==> src/rtl/mux4_rr_arbiter.sv <==
// mux4to1: N-bit 4:1 data selector shared by the arbiter datapath.
// Latency: purely combinational, zero cycles.
// Backpressure: none; the select is owned by the caller.
// Ports: A..D data in (index 0..3), S select, Y selected word.
module mux4to1 #(
  parameter int N = 32
) (
  input  logic [N-1:0] A,
  input  logic [N-1:0] B,
  input  logic [N-1:0] C,
  input  logic [N-1:0] D,
  input  logic [1:0]   S,
  output logic [N-1:0] Y
);

  always_comb begin
    Y = A;
    unique case (S)
      2'd0: Y = A;
      2'd1: Y = B;
      2'd2: Y = C;
      2'd3: Y = D;
      default: Y = A;
    endcase
  end

endmodule

// mux4_rr_arbiter: round-robin grant of four valid/ready requesters onto one
//   registered output word through a shared 4:1 mux.
// Latency: word accepted in cycle t is on Y with out_valid in cycle t+1.
// Backpressure: ready is held low while Y is full and not draining.
// Ports: clk, rst_n (sync, active-low); A..D + valid[3:0] in, ready[3:0] out;
//   Y, S, out_valid out with out_ready in.
module mux4_rr_arbiter #(
  parameter int N = 32
) (
  input  logic         clk,
  input  logic         rst_n,
  input  logic [N-1:0] A,
  input  logic [N-1:0] B,
  input  logic [N-1:0] C,
  input  logic [N-1:0] D,
  input  logic [3:0]   valid,
  output logic [3:0]   ready,
  output logic [N-1:0] Y,
  output logic         out_valid,
  input  logic         out_ready,
  output logic [1:0]   S
);

  logic [1:0]   ptr_q, ptr_d;
  logic [N-1:0] y_q, y_d;
  logic [1:0]   s_q, s_d;
  logic         out_valid_q, out_valid_d;

  logic [1:0]   pick;
  logic [N-1:0] mux_y;
  logic         load;

  // Search ptr+1, ptr+2, ptr+3, ptr. Walking the offsets from farthest to
  // nearest lets the nearest valid requester overwrite earlier candidates,
  // so no found-flag is needed. Offset 4 truncates to 0, i.e. ptr itself.
  always_comb begin
    logic [1:0] idx;
    pick = ptr_q;
    idx  = ptr_q;
    for (int k = 4; k >= 1; k--) begin
      idx = ptr_q + k[1:0];
      if (valid[idx]) begin
        pick = idx;
      end
    end
  end

  mux4to1 #(.N(N)) u_mux (
    .A (A),
    .B (B),
    .C (C),
    .D (D),
    .S (pick),
    .Y (mux_y)
  );

  // rst_n is folded in so no requester sees a handshake during reset.
  assign load = (!out_valid_q || out_ready) && (valid != 4'b0000) && rst_n;

  always_comb begin
    ready = 4'b0000;
    if (load) begin
      ready[pick] = 1'b1;
    end
  end

  always_comb begin
    ptr_d       = ptr_q;
    y_d         = y_q;
    s_d         = s_q;
    out_valid_d = out_valid_q;
    if (load) begin
      ptr_d       = pick;
      y_d         = mux_y;
      s_d         = pick;
      out_valid_d = 1'b1;
    end else if (out_valid_q && out_ready) begin
      out_valid_d = 1'b0;
    end
  end

  // ptr resets to 3 so the first search starts at A.
  always_ff @(posedge clk) begin
    if (!rst_n) begin
      ptr_q       <= 2'd3;
      y_q         <= '0;
      s_q         <= 2'd0;
      out_valid_q <= 1'b0;
    end else begin
      ptr_q       <= ptr_d;
      y_q         <= y_d;
      s_q         <= s_d;
      out_valid_q <= out_valid_d;
    end
  end

  assign Y         = y_q;
  assign S         = s_q;
  assign out_valid = out_valid_q;

endmodule

==> config.mk <==
export PLATFORM = asap7
export DESIGN_NAME = mux4_rr_arbiter
export DESIGN_NICKNAME = d
export VERILOG_FILES = /design/src/rtl/mux4_rr_arbiter.sv
export SDC_FILE = /design/constraint.sdc
export NUM_CORES = 1
export LEC_CHECK = 0
export BUFFER_PORTS_ARGS = -buffer_cell BUFx2_ASAP7_75t_R
export CAP_MARGIN = 20
export CORE_UTILIZATION = 45
export CORNER = TC
export CTS_CLUSTER_DIAMETER = 8
export DETAILED_ROUTE_END_ITERATION = 10
export PLACE_DENSITY = 0.75
export RECOVER_POWER = 100
export SLEW_MARGIN = 10
export SYNTH_ARGS = -nofsm -noshare
export SYNTH_HDL_FRONTEND = slang
export SYNTH_SLANG_ARGS = --single-unit
==> constraint.sdc <==
# times in ps, capacitances in fF
create_clock -name clk -period 470 [get_ports clk]
set_input_delay 70.5 -clock clk [delete_from_list [all_inputs] [get_ports clk]]
set_output_delay 70.5 -clock clk [all_outputs]
set_load 10 [all_outputs]
==> run_results.csv, run 1 <==
group,metric,value,unit
clocking,cts_resized,0,
place,placed_area,58.6,µm²
power,leakagePower,0.0461,µW
timing,hold_viol,0,
timing,finClkSkew,4.57,ps
die,rows,37,
worst_setup_path,cp_top_family,"compound AO/OA/AOI/OAI gates",
timing,grt_setup_unrepaired,"false",
synth,synthTopCellsByCount,"AND3x1, INVx1, OA21x2",
worst_setup_path,crit_path_max_incr_delay,72,ps
drt,first_iter_violations,123,
layout,fin_area,59.2,µm²
drt,drt-m2-wl,453,µm
timing,slew_headroom,0.250,
synth,yosysMostFrequentCell,"AND3x1",
layout,area_delta_synth_final,25.2,%
timing,fin_crit_sh,0.883,
synth,avgSynthCellArea,0.123,µm²
worst_setup_path,crit_buf_inv,1,
layout,final_util,0.580,
place,pre_cts_slack,99.7,ps
global_route,grt_pass1_wl,2.10,mm
timing,setup_ws,54.8,ps
clocking,cts_tree,"done",
layout,fin_nets,659,
worst_setup_path,reg2reg_setup_slack,88,ps
synth,synth_ff_type,"DFFHQNx1",
place,gp_congestion,0.549,
global_route,grt-ovfl-total,0,
run_status,outcome,"finished clean",
synth,netlist.area_leader.share,0.228,
timing,holdWs,44.4,ps
power,seqPwrFrac,0.280,
synth,async_flop_share,0,
drt,ant_nets,0,
worst_setup_path,cpMostUsedCell,"OA21x2",
layout,antenna_cells,0,
timing,fmax,2.41,GHz
synth,synth_top_area_cell,"DFFHQNx1",
clocking,clock_latency,52,ps
power,switching_share,0.450,
drt,dr_wl_m4,164,µm
synth,ys_ff_latch,37,
global_route,grt_usage,0.109,
drt,num_vias,4578,
clocking,cts_setup_buffers,0,
power,power_density,7780,mW/mm²
timing,worstMarginPinSlew,240,ps
drt,route.detailed.drc,0,
drt,vias_per_cell,7.64,
worst_setup_path,cp.required,400,ps
die,ios,174,
die,die_h,12.2,µm
layout,drive_gt1_frac,0.516,
layout,nFillCells,612,
power,switching_power,207,µW
power,ir_worst_vdd,2660,µV
synth,synth_nets,518,
timing,slew_viol_final,0,
die,start_util,0.464,
global_route,grt_max_degree,38,
power,pwr-share-comb,0.618,
clocking,cts_hold_buffers,0,
synth,synth_area_leaders,"DFFHQNx1, AND3x1, AO31x2",
die,die-area,150,µm²
worst_setup_path,arrival,345,ps
clocking,cts_root_buf,"BUFx2",
clocking,cts_buffers,5,
place,hpwl,988,µm
run,max_cap_viol_count,0,
synth,postSynthCellCount,383,
synth,yosysSeqAreaShare,0.228,
worst_setup_path,path_class,"reg2out",
worst_setup_path,crit_path_top_delay_cell,"DFFHQNx1",
clocking,clock-sinks,37,
place,io_buffers,173,
clocking,clk_path_buf_depth,2,
drt,first_pass_iters,4,
drt,routedWlPerCell,2.30,µm
worst_setup_path,critPathLaunchType,"flip-flop",
timing,setup_violations,0,
clocking,cts_max_level,2,
die,core,102,µm²
synth,synth_area,47.3,µm²
synth,synthDistinctLibCells,23,
worst_setup_path,path_cells,"NAND2x1 -> OA21x2 -> OA21x2 -> AND2x2 -> AND3x1 -> BUFx2",
synth,yosysWarningCount,1,
drt,drt_wl_total,1.38,mm
die,die_x,12.2,µm
power,internal_power,253,µW
timing,layout_min_cycle_time,415,ps
hold_path,hold_path.class,"in2reg",
global_route,grt_pass1_vias,4536,
timing,fin_setup_tns,0,ps
worst_setup_path,critical_path.max_fanout,36,
clocking,clkTransAtPathRegs,34,ps
worst_setup_path,end_kind,"output port",
drt,dr_wl_m3,656,µm
power,p_clk_frac,0.103,
[stage by stage]
step / std cells / total power, µW
after floorplan: 383 / 375
after detailed placement: 591 / 416
after global placement: 591 / 415
after global routing: 599 / 473
final: 599 / 460
after CTS: 599 / 461
[worst paths after layout]
| kind | startpoint | end | cells past startpoint |
|---|---|---|---|
| worst max register to register | ptr_q[1]$_SDFFE_PN1P_ | Y[22]$_SDFFE_PN0P_ | 5 |
| worst min-delay path | out_ready | out_valid$_SDFFE_PN0P_ | 3 |
| worst max-delay path | ptr_q[0]$_SDFFE_PN1P_ | ready[0] | 6 |
| worst min register to register | Y[14]$_SDFFE_PN0P_ | Y[14]$_SDFFE_PN0P_ | 3 |
[layout make-up]
cell class	instances	area, µm²	area share
clock buffer	8	0.583	0.00986
inverter	40	1.79	0.0303
multi-input combinational	259	30.5	0.516
sequential	37	10.8	0.182
tap	74	2.16	0.0365
timing repair buffer	181	13.3	0.225
[sequential cells by signal (all words and copies together) (netlist names)]
name and flops:
Y 32, S 2, ptr_q 2, out_valid 1
[layer usage]
| metal | part of all wire | GRT usage |
|---|---|---|
| M2 | 0.33 | 0.218 |
| M3 | 0.48 | 0.226 |
| M4 | 0.12 | 0.0358 |
| M5 | 0.077 | 0.0500 |
| M6 | 0 | 0 |
| M7 | 0 | 0 |
[worst register-to-register path, stage delays in order, from the launching register on]
cell and delay (ps):
DFFHQNx1 86, AO221x2 87, NAND2x1 41, BUFx2 67, AO221x1 66, AO31x2 23
[cell usage in the layout, fill, tap and decap left out, drive strengths merged]
| master | Yosys | final |
|---|---|---|
| OR3 | 1 | 1 |
| AND2 | 6 | 6 |
| AO221 | 33 | 33 |
| AO21 | 1 | 1 |
| OR4 | 33 | 33 |
| DFFHQN | 37 | 37 |
| OA211 | 1 | 1 |
| OAI21 | 2 | 2 |
| AO32 | 1 | 1 |
| INV | 40 | 40 |
| BUF | 47 | 189 |
| AND3 | 100 | 100 |
| OR2 | 1 | 1 |
| AO31 | 32 | 32 |
| OA21 | 39 | 39 |
| NOR2 | 1 | 1 |
| NAND2 | 6 | 6 |
| AOI21 | 1 | 1 |
| AOI22 | 1 | 1 |
[cell families after synthesis]
kind of cell / count (synthesis) / synth area share
buffers and inverters: 87 / 0.126
AND/OR/NAND/NOR: 148 / 0.284
flip-flops: 37 / 0.228
AO/OA/AOI/OAI: 111 / 0.362
[power by group through the flow]
stage          Sequential, µW  Clock (µW)  Combinational [µW]
3_3_place_gp              133           0                 282
4_1_cts                   129        48.3                 284
5_1_grt                   130        50.5                 293
6_report                  129        47.3                 284
3_5_place_dp              133           0                 283
2_1_floorplan             131           0                 243
Power figures use the tool's default switching activity.
==> run 2, diff against run 1 <==
--- a/config.mk
+++ b/config.mk
@@ -11,6 +11,7 @@
 export CORNER = TC
 export CTS_CLUSTER_DIAMETER = 8
 export DETAILED_ROUTE_END_ITERATION = 10
+export GPL_ROUTABILITY_DRIVEN = 1
 export PLACE_DENSITY = 0.75
 export RECOVER_POWER = 100
 export SLEW_MARGIN = 10
==> constraint.sdc (replaced) <==
# times in ps, capacitances in fF
create_clock -name clk -period 460 [get_ports clk]
set_input_delay 69 -clock clk [delete_from_list [all_inputs] [get_ports clk]]
set_output_delay 69 -clock clk [all_outputs]
set_load 10 [all_outputs]
==> run_results.csv, run 2 (same netlist as run 1, synthesis figures left out) <==
group,metric,value,unit
run_status,outcome,"finished clean",
global_route,grt_max_degree,38,
die,rows,37,
die,core,102,µm²
clocking,clock-sinks,37,
worst_setup_path,cp.required,391,ps
worst_setup_path,crit_buf_inv,1,
worst_setup_path,arrival,346,ps
clocking,clock_latency,53,ps
clocking,cts_setup_buffers,0,
drt,route.detailed.drc,0,
layout,nFillCells,610,
clocking,cts_max_level,2,
layout,largest_reg_flops,32,
layout,seq_area,10.8,µm²
run,max_cap_viol_count,0,
clocking,cts_hold_buffers,0,
global_route,grt_pass1_vias,4549,
timing,hold_viol,0,
clocking,cts_root_buf,"BUFx2",
drt,num_vias,4540,
global_route,grt_pass1_wl,2.10,mm
place,hpwl,998,µm
layout,layout_common_cells,"BUFx2, AND3x1, INVx1, OA21x2, DFFHQNx1",
timing,finClkSkew,3.88,ps
clocking,clkTransAtPathRegs,34,ps
timing,fin_crit_sh,0.902,
power,switching_power,212,µW
die,die_h,12.2,µm
global_route,grt-ovfl-total,0,
die,die_x,12.2,µm
timing,grt_setup_unrepaired,"false",
worst_setup_path,crit_path_top_delay_cell,"DFFHQNx1",
worst_setup_path,path_cells,"NAND2x1 -> OA21x2 -> OA21x2 -> AND2x2 -> AND3x1 -> BUFx2",
timing,slew_viol_final,0,
power,leakagePower,0.0460,µW
layout,fin_nets,660,
global_route,grt_usage,0.109,
drt,dr_wl_m4,165,µm
layout,fin_area,59.2,µm²
timing,slew_headroom,0.343,
layout,layout_commonest_cell,"BUFx2",
worst_setup_path,critPathLaunchType,"flip-flop",
drt,drt-m2-wl,470,µm
worst_setup_path,crit_path_max_incr_delay,72,ps
hold_path,hold_path.class,"in2reg",
layout,area_delta_synth_final,25.2,%
power,switching_share,0.451,
drt,first_pass_iters,5,
die,die-area,150,µm²
power,pwr-share-comb,0.616,
die,start_util,0.464,
power,power_density,7960,mW/mm²
power,p_clk_frac,0.104,
timing,setup_violations,0,
worst_setup_path,path_class,"reg2out",
timing,fin_setup_tns,0,ps
drt,drt_wl_total,1.39,mm
power,ir_worst_vdd,2510,µV
power,internal_power,259,µW
drt,first_iter_violations,195,
drt,routedWlPerCell,2.31,µm
timing,layout_min_cycle_time,415,ps
layout,multiInputGateArea,30.5,µm²
clocking,cts_buffers,5,
clocking,cts_tree,"done",
layout,drive_gt1_frac,0.517,
place,placed_area,58.7,µm²
timing,worstMarginPinSlew,210,ps
layout,fin_cells,600,
layout,antenna_cells,0,
power,seqPwrFrac,0.280,
worst_setup_path,cp_top_family,"compound AO/OA/AOI/OAI gates",
die,ios,174,
worst_setup_path,end_kind,"output port",
clocking,cts_resized,0,
clocking,clk_path_buf_depth,2,
place,io_buffers,173,
worst_setup_path,critical_path.max_fanout,36,
place,dp_cells,592,
drt,ant_nets,0,
power,power,471,µW
layout,final_util,0.581,
worst_setup_path,cpMostUsedCell,"OA21x2",
drt,vias_per_cell,7.57,
drt,dr_wl_m3,649,µm
timing,fmax,2.41,GHz
place,gp_congestion,0.544,
[run 2: final timing paths]
path	start	endpoint	slack [ps]	cells past startpoint
max reg2reg	ptr_q[1]$_SDFFE_PN1P_	Y[11]$_SDFFE_PN0P_	81	5
min	out_ready	out_valid$_SDFFE_PN0P_	42	3
max	ptr_q[0]$_SDFFE_PN1P_	ready[0]	45	6
min reg2reg	Y[14]$_SDFFE_PN0P_	Y[14]$_SDFFE_PN0P_	70	3
[run 2: power groups by stage]
stage	Combinational, µW	Clock [µW]	Sequential [µW]
after floorplan	249	0	134
after global placement	288	0	136
after detailed placement	289	0	136
after CTS	290	49.7	132
after global routing	299	51.4	133
final	290	49.2	132
[run 2: cell type report]
type                       instances  share of cell area
tap                               74              0.0365
timing repair buffer             182               0.225
inverter                          40              0.0303
clock buffer                       8             0.00985
multi-input combinational        259               0.516
sequential                        37               0.182
[run 2: metrics by stage]
stage | hold slack (ps) | worst slack, ps
2_1_floorplan | 70.0 | 122
3_3_place_gp | 71.8 | 95.8
3_5_place_dp | 71.0 | 91.5
4_1_cts | 40.1 | 44.6
5_1_grt | 41.2 | 33.4
6_report | 42.2 | 45.1
[run 2: metal layers]
layer,up-vias,part of all wire,track usage
M1,1725,-,-
M2,2302,0.34,0.226
M3,398,0.47,0.223
M4,115,0.12,0.0358
M5,0,0.072,0.0486
M6,0,0,0
M7,-,0,0
[run 2: tightest hold or removal path, stage by stage]
cell and delay [ps]:
BUFx2 14, NOR2x1 8, OA21x2 22
==> run 3, diff against run 2 <==
--- a/config.mk
+++ b/config.mk
@@ -17,4 +17,6 @@
 export SLEW_MARGIN = 10
 export SYNTH_ARGS = -nofsm -noshare
 export SYNTH_HDL_FRONTEND = slang
+export SYNTH_HIERARCHICAL = 1
+export SYNTH_MINIMUM_KEEP_SIZE = 0
 export SYNTH_SLANG_ARGS = --single-unit
==> constraint.sdc (replaced) <==
# times in ps, capacitances in fF
create_clock -name clk -period 490 [get_ports clk]
set_input_delay 73.5 -clock clk [delete_from_list [all_inputs] [get_ports clk]]
set_output_delay 73.5 -clock clk [all_outputs]
set_load 10 [all_outputs]
==> run_results.csv, run 3 <==
group,metric,value,unit
synth,yosysMostFrequentCell,"INVx1",
synth,synth_area_leaders,"DFFHQNx1, OA211x2, NAND2x1",
clocking,clk_path_buf_depth,2,
die,rows,37,
synth,synth_ff_type,"DFFHQNx1",
worst_setup_path,timing.rr.end,"Y[30]$_SDFFE_PN0P_",
synth,postSynthCellCount,427,
synth,synthTopCellsByCount,"INVx1, OA211x2, NAND2x1",
drt,ant_nets,0,
die,die_x,12.2,µm
drt,route.detailed.drc,0,
clocking,cts_tree,"done",
worst_setup_path,critical_path.max_fanout,31,
worst_setup_path,reg2reg_setup_slack,112,ps
clocking,cts_resized,0,
die,ios,174,
die,start_util,0.461,
synth,yosysSeqAreaShare,0.232,
layout,largest_reg_flops,32,
run,max_cap_viol_count,0,
power,power_density,7930,mW/mm²
synth,synth_nets,562,
timing,slew_headroom,0.451,
layout,fin_nets,716,
power,switching_share,0.450,
die,die_h,12.2,µm
global_route,grt_pass1_vias,4124,
drt,first_iter_violations,108,
place,placed_area,58.0,µm²
power,pwr-share-comb,0.631,
worst_setup_path,cp.required,417,ps
timing,fin_crit_sh,0.863,
power,switching_power,209,µW
worst_setup_path,timing.rr.start,"ptr_q[0]$_SDFFE_PN1P_",
power,internal_power,255,µW
timing,hold_viol,0,
drt,num_vias,4021,
worst_setup_path,crit_start,"ptr_q[0]$_SDFFE_PN1P_",
power,leakagePower,0.0476,µW
worst_setup_path,critPathLaunchType,"flip-flop",
layout,antenna_cells,0,
synth,synth_area,46.5,µm²
clocking,cts_max_level,2,
timing,finClkSkew,2.31,ps
worst_setup_path,path_class,"reg2out",
synth,avgSynthCellArea,0.109,µm²
synth,async_flop_share,0,
clocking,cts_setup_buffers,0,
clocking,clock-sinks,37,
synth,synth_top_area_cell,"DFFHQNx1",
clocking,cts_hold_buffers,0,
clocking,cts_root_buf,"BUFx2",
hold_path,hold_path.class,"in2reg",
die,die-area,148,µm²
die,core,101,µm²
clocking,cts_buffers,5,
synth,yosysWarningCount,33,
global_route,grt_max_degree,53,
synth,synthDistinctLibCells,27,
layout,fin_area,58.4,µm²
drt,routedWlPerCell,1.65,µm
timing,setup_violations,0,
layout,final_util,0.579,
timing,slew_viol_final,0,
worst_setup_path,cp-endpoint,"ready[3]",
timing,fmax,2.36,GHz
drt,first_pass_iters,4,
drt,drt_wl_total,1.08,mm
timing,fin_setup_tns,0,ps
synth,ys_ff_latch,37,
drt,vias_per_cell,6.15,
place,io_buffers,173,
timing,worstMarginPinSlew,176,ps
worst_setup_path,ff2ff_path_depth,8,
timing,grt_setup_unrepaired,"false",
global_route,grt_usage,0.0891,
global_route,grt-ovfl-total,0,
power,ir_worst_vdd,2720,µV
clocking,clock_latency,51,ps
timing,layout_min_cycle_time,423,ps
synth,netlist.area_leader.share,0.232,
run_status,outcome,"finished clean",
worst_setup_path,arrival,349,ps
layout,drive_gt1_frac,0.579,
clocking,clkTransAtPathRegs,30,ps
layout,area_delta_synth_final,25.6,%
global_route,grt_pass1_wl,1.75,mm
layout,layout_commonest_cell,"BUFx2",
layout,layout_common_cells,"BUFx2, INVx1, OA211x2",
power,p_clk_frac,0.102,
worst_setup_path,end_kind,"output port",
place,gp_congestion,0.533,
place,hpwl,848,µm
power,seqPwrFrac,0.267,
run 3: changes by cell type in the layout (fill, tap and decap cells not counted), moves of 10 or more:
cell / delta
NOR2x2: +32
OA211x2: +67
AO21x2: +28
AO31x2: -32
AND3x1: -68
OA21x2: -33
AO221x1: -32
INVx2: +10
OR4x1: -33
NAND2x1: +60
INVx1: +56
run 3: critical path, cell delays in order, from the launching register on:
cell and delay, ps:
DFFHQNx1 66, AND2x2 30, OA21x2 28, NOR2x1 18, INVx2 49, OA211x2 68
BUFx2 37
run 3: final cells by class:
| type | count | area, µm² |
|---|---|---|
| flip-flops and latches | 37 | 10.8 |
| multi-input cells | 254 | 27.0 |
| inverters | 105 | 4.74 |
| repair buffers | 178 | 13.2 |
| well taps | 74 | 2.16 |
| fillers | 618 | 42.5 |
| clock buffers | 6 | 0.569 |
run 3: how the worst min path moves through the flow:
| stage | from | to | cells after the start |
|---|---|---|---|
| finish | out_ready | out_valid$_SDFFE_PN0P_ | 3 |
| global route | out_ready | out_valid$_SDFFE_PN0P_ | 3 |
| CTS | out_ready | out_valid$_SDFFE_PN0P_ | 3 |
| detailed placement | Y[16]$_SDFFE_PN0P_ | Y[16]$_SDFFE_PN0P_ | 3 |
| global placement | Y[17]$_SDFFE_PN0P_ | Y[17]$_SDFFE_PN0P_ | 3 |
| floorplan | out_valid$_SDFFE_PN0P_ | out_valid$_SDFFE_PN0P_ | 2 |
run 3: per-layer routing:
metal / track usage / wire, µm / vias to the layer above / share of wire
M7: 0 / 0 / - / 0
M6: 0 / 0 / 0 / 0
M5: 0.0467 / 100 / 0 / 0.093
M4: 0.0438 / 128 / 104 / 0.12
M3: 0.175 / 494 / 271 / 0.46
M2: 0.174 / 357 / 1975 / 0.33
M1: - / - / 1671 / -
run 3: logic make-up (layout without fill, tap and decap cells):
logic type / Yosys count / count (layout) / synth area share
buf+inv: 136 / 289 / 0.187
flops: 37 / 37 / 0.232
simple gates: 142 / 142 / 0.313
compound gates: 112 / 112 / 0.268
run 3: metrics by stage:
| stage | setup WS, ps | total power, µW | std cells | hold slack [ps] |
|---|---|---|---|---|
| final | 67.1 | 463 | 654 | 50.0 |
| after global routing | 51.7 | 480 | 654 | 46.9 |
| after CTS | 84.4 | 466 | 654 | 48.6 |
| after detailed placement | 81.8 | 422 | 648 | 76.1 |
| after global placement | 85.4 | 420 | 648 | 75.9 |
| after floorplan | 170 | 392 | 427 | 76.1 |
run 3: power groups by stage:
| stage | Combinational (µW) | Clock (µW) | Sequential [µW] |
|---|---|---|---|
| after global placement | 292 | 0 | 128 |
| after CTS | 294 | 48.1 | 124 |
| after global routing | 305 | 50.3 | 125 |
| after floorplan | 265 | 0 | 127 |
| final | 292 | 47.2 | 124 |
| after detailed placement | 294 | 0 | 128 |
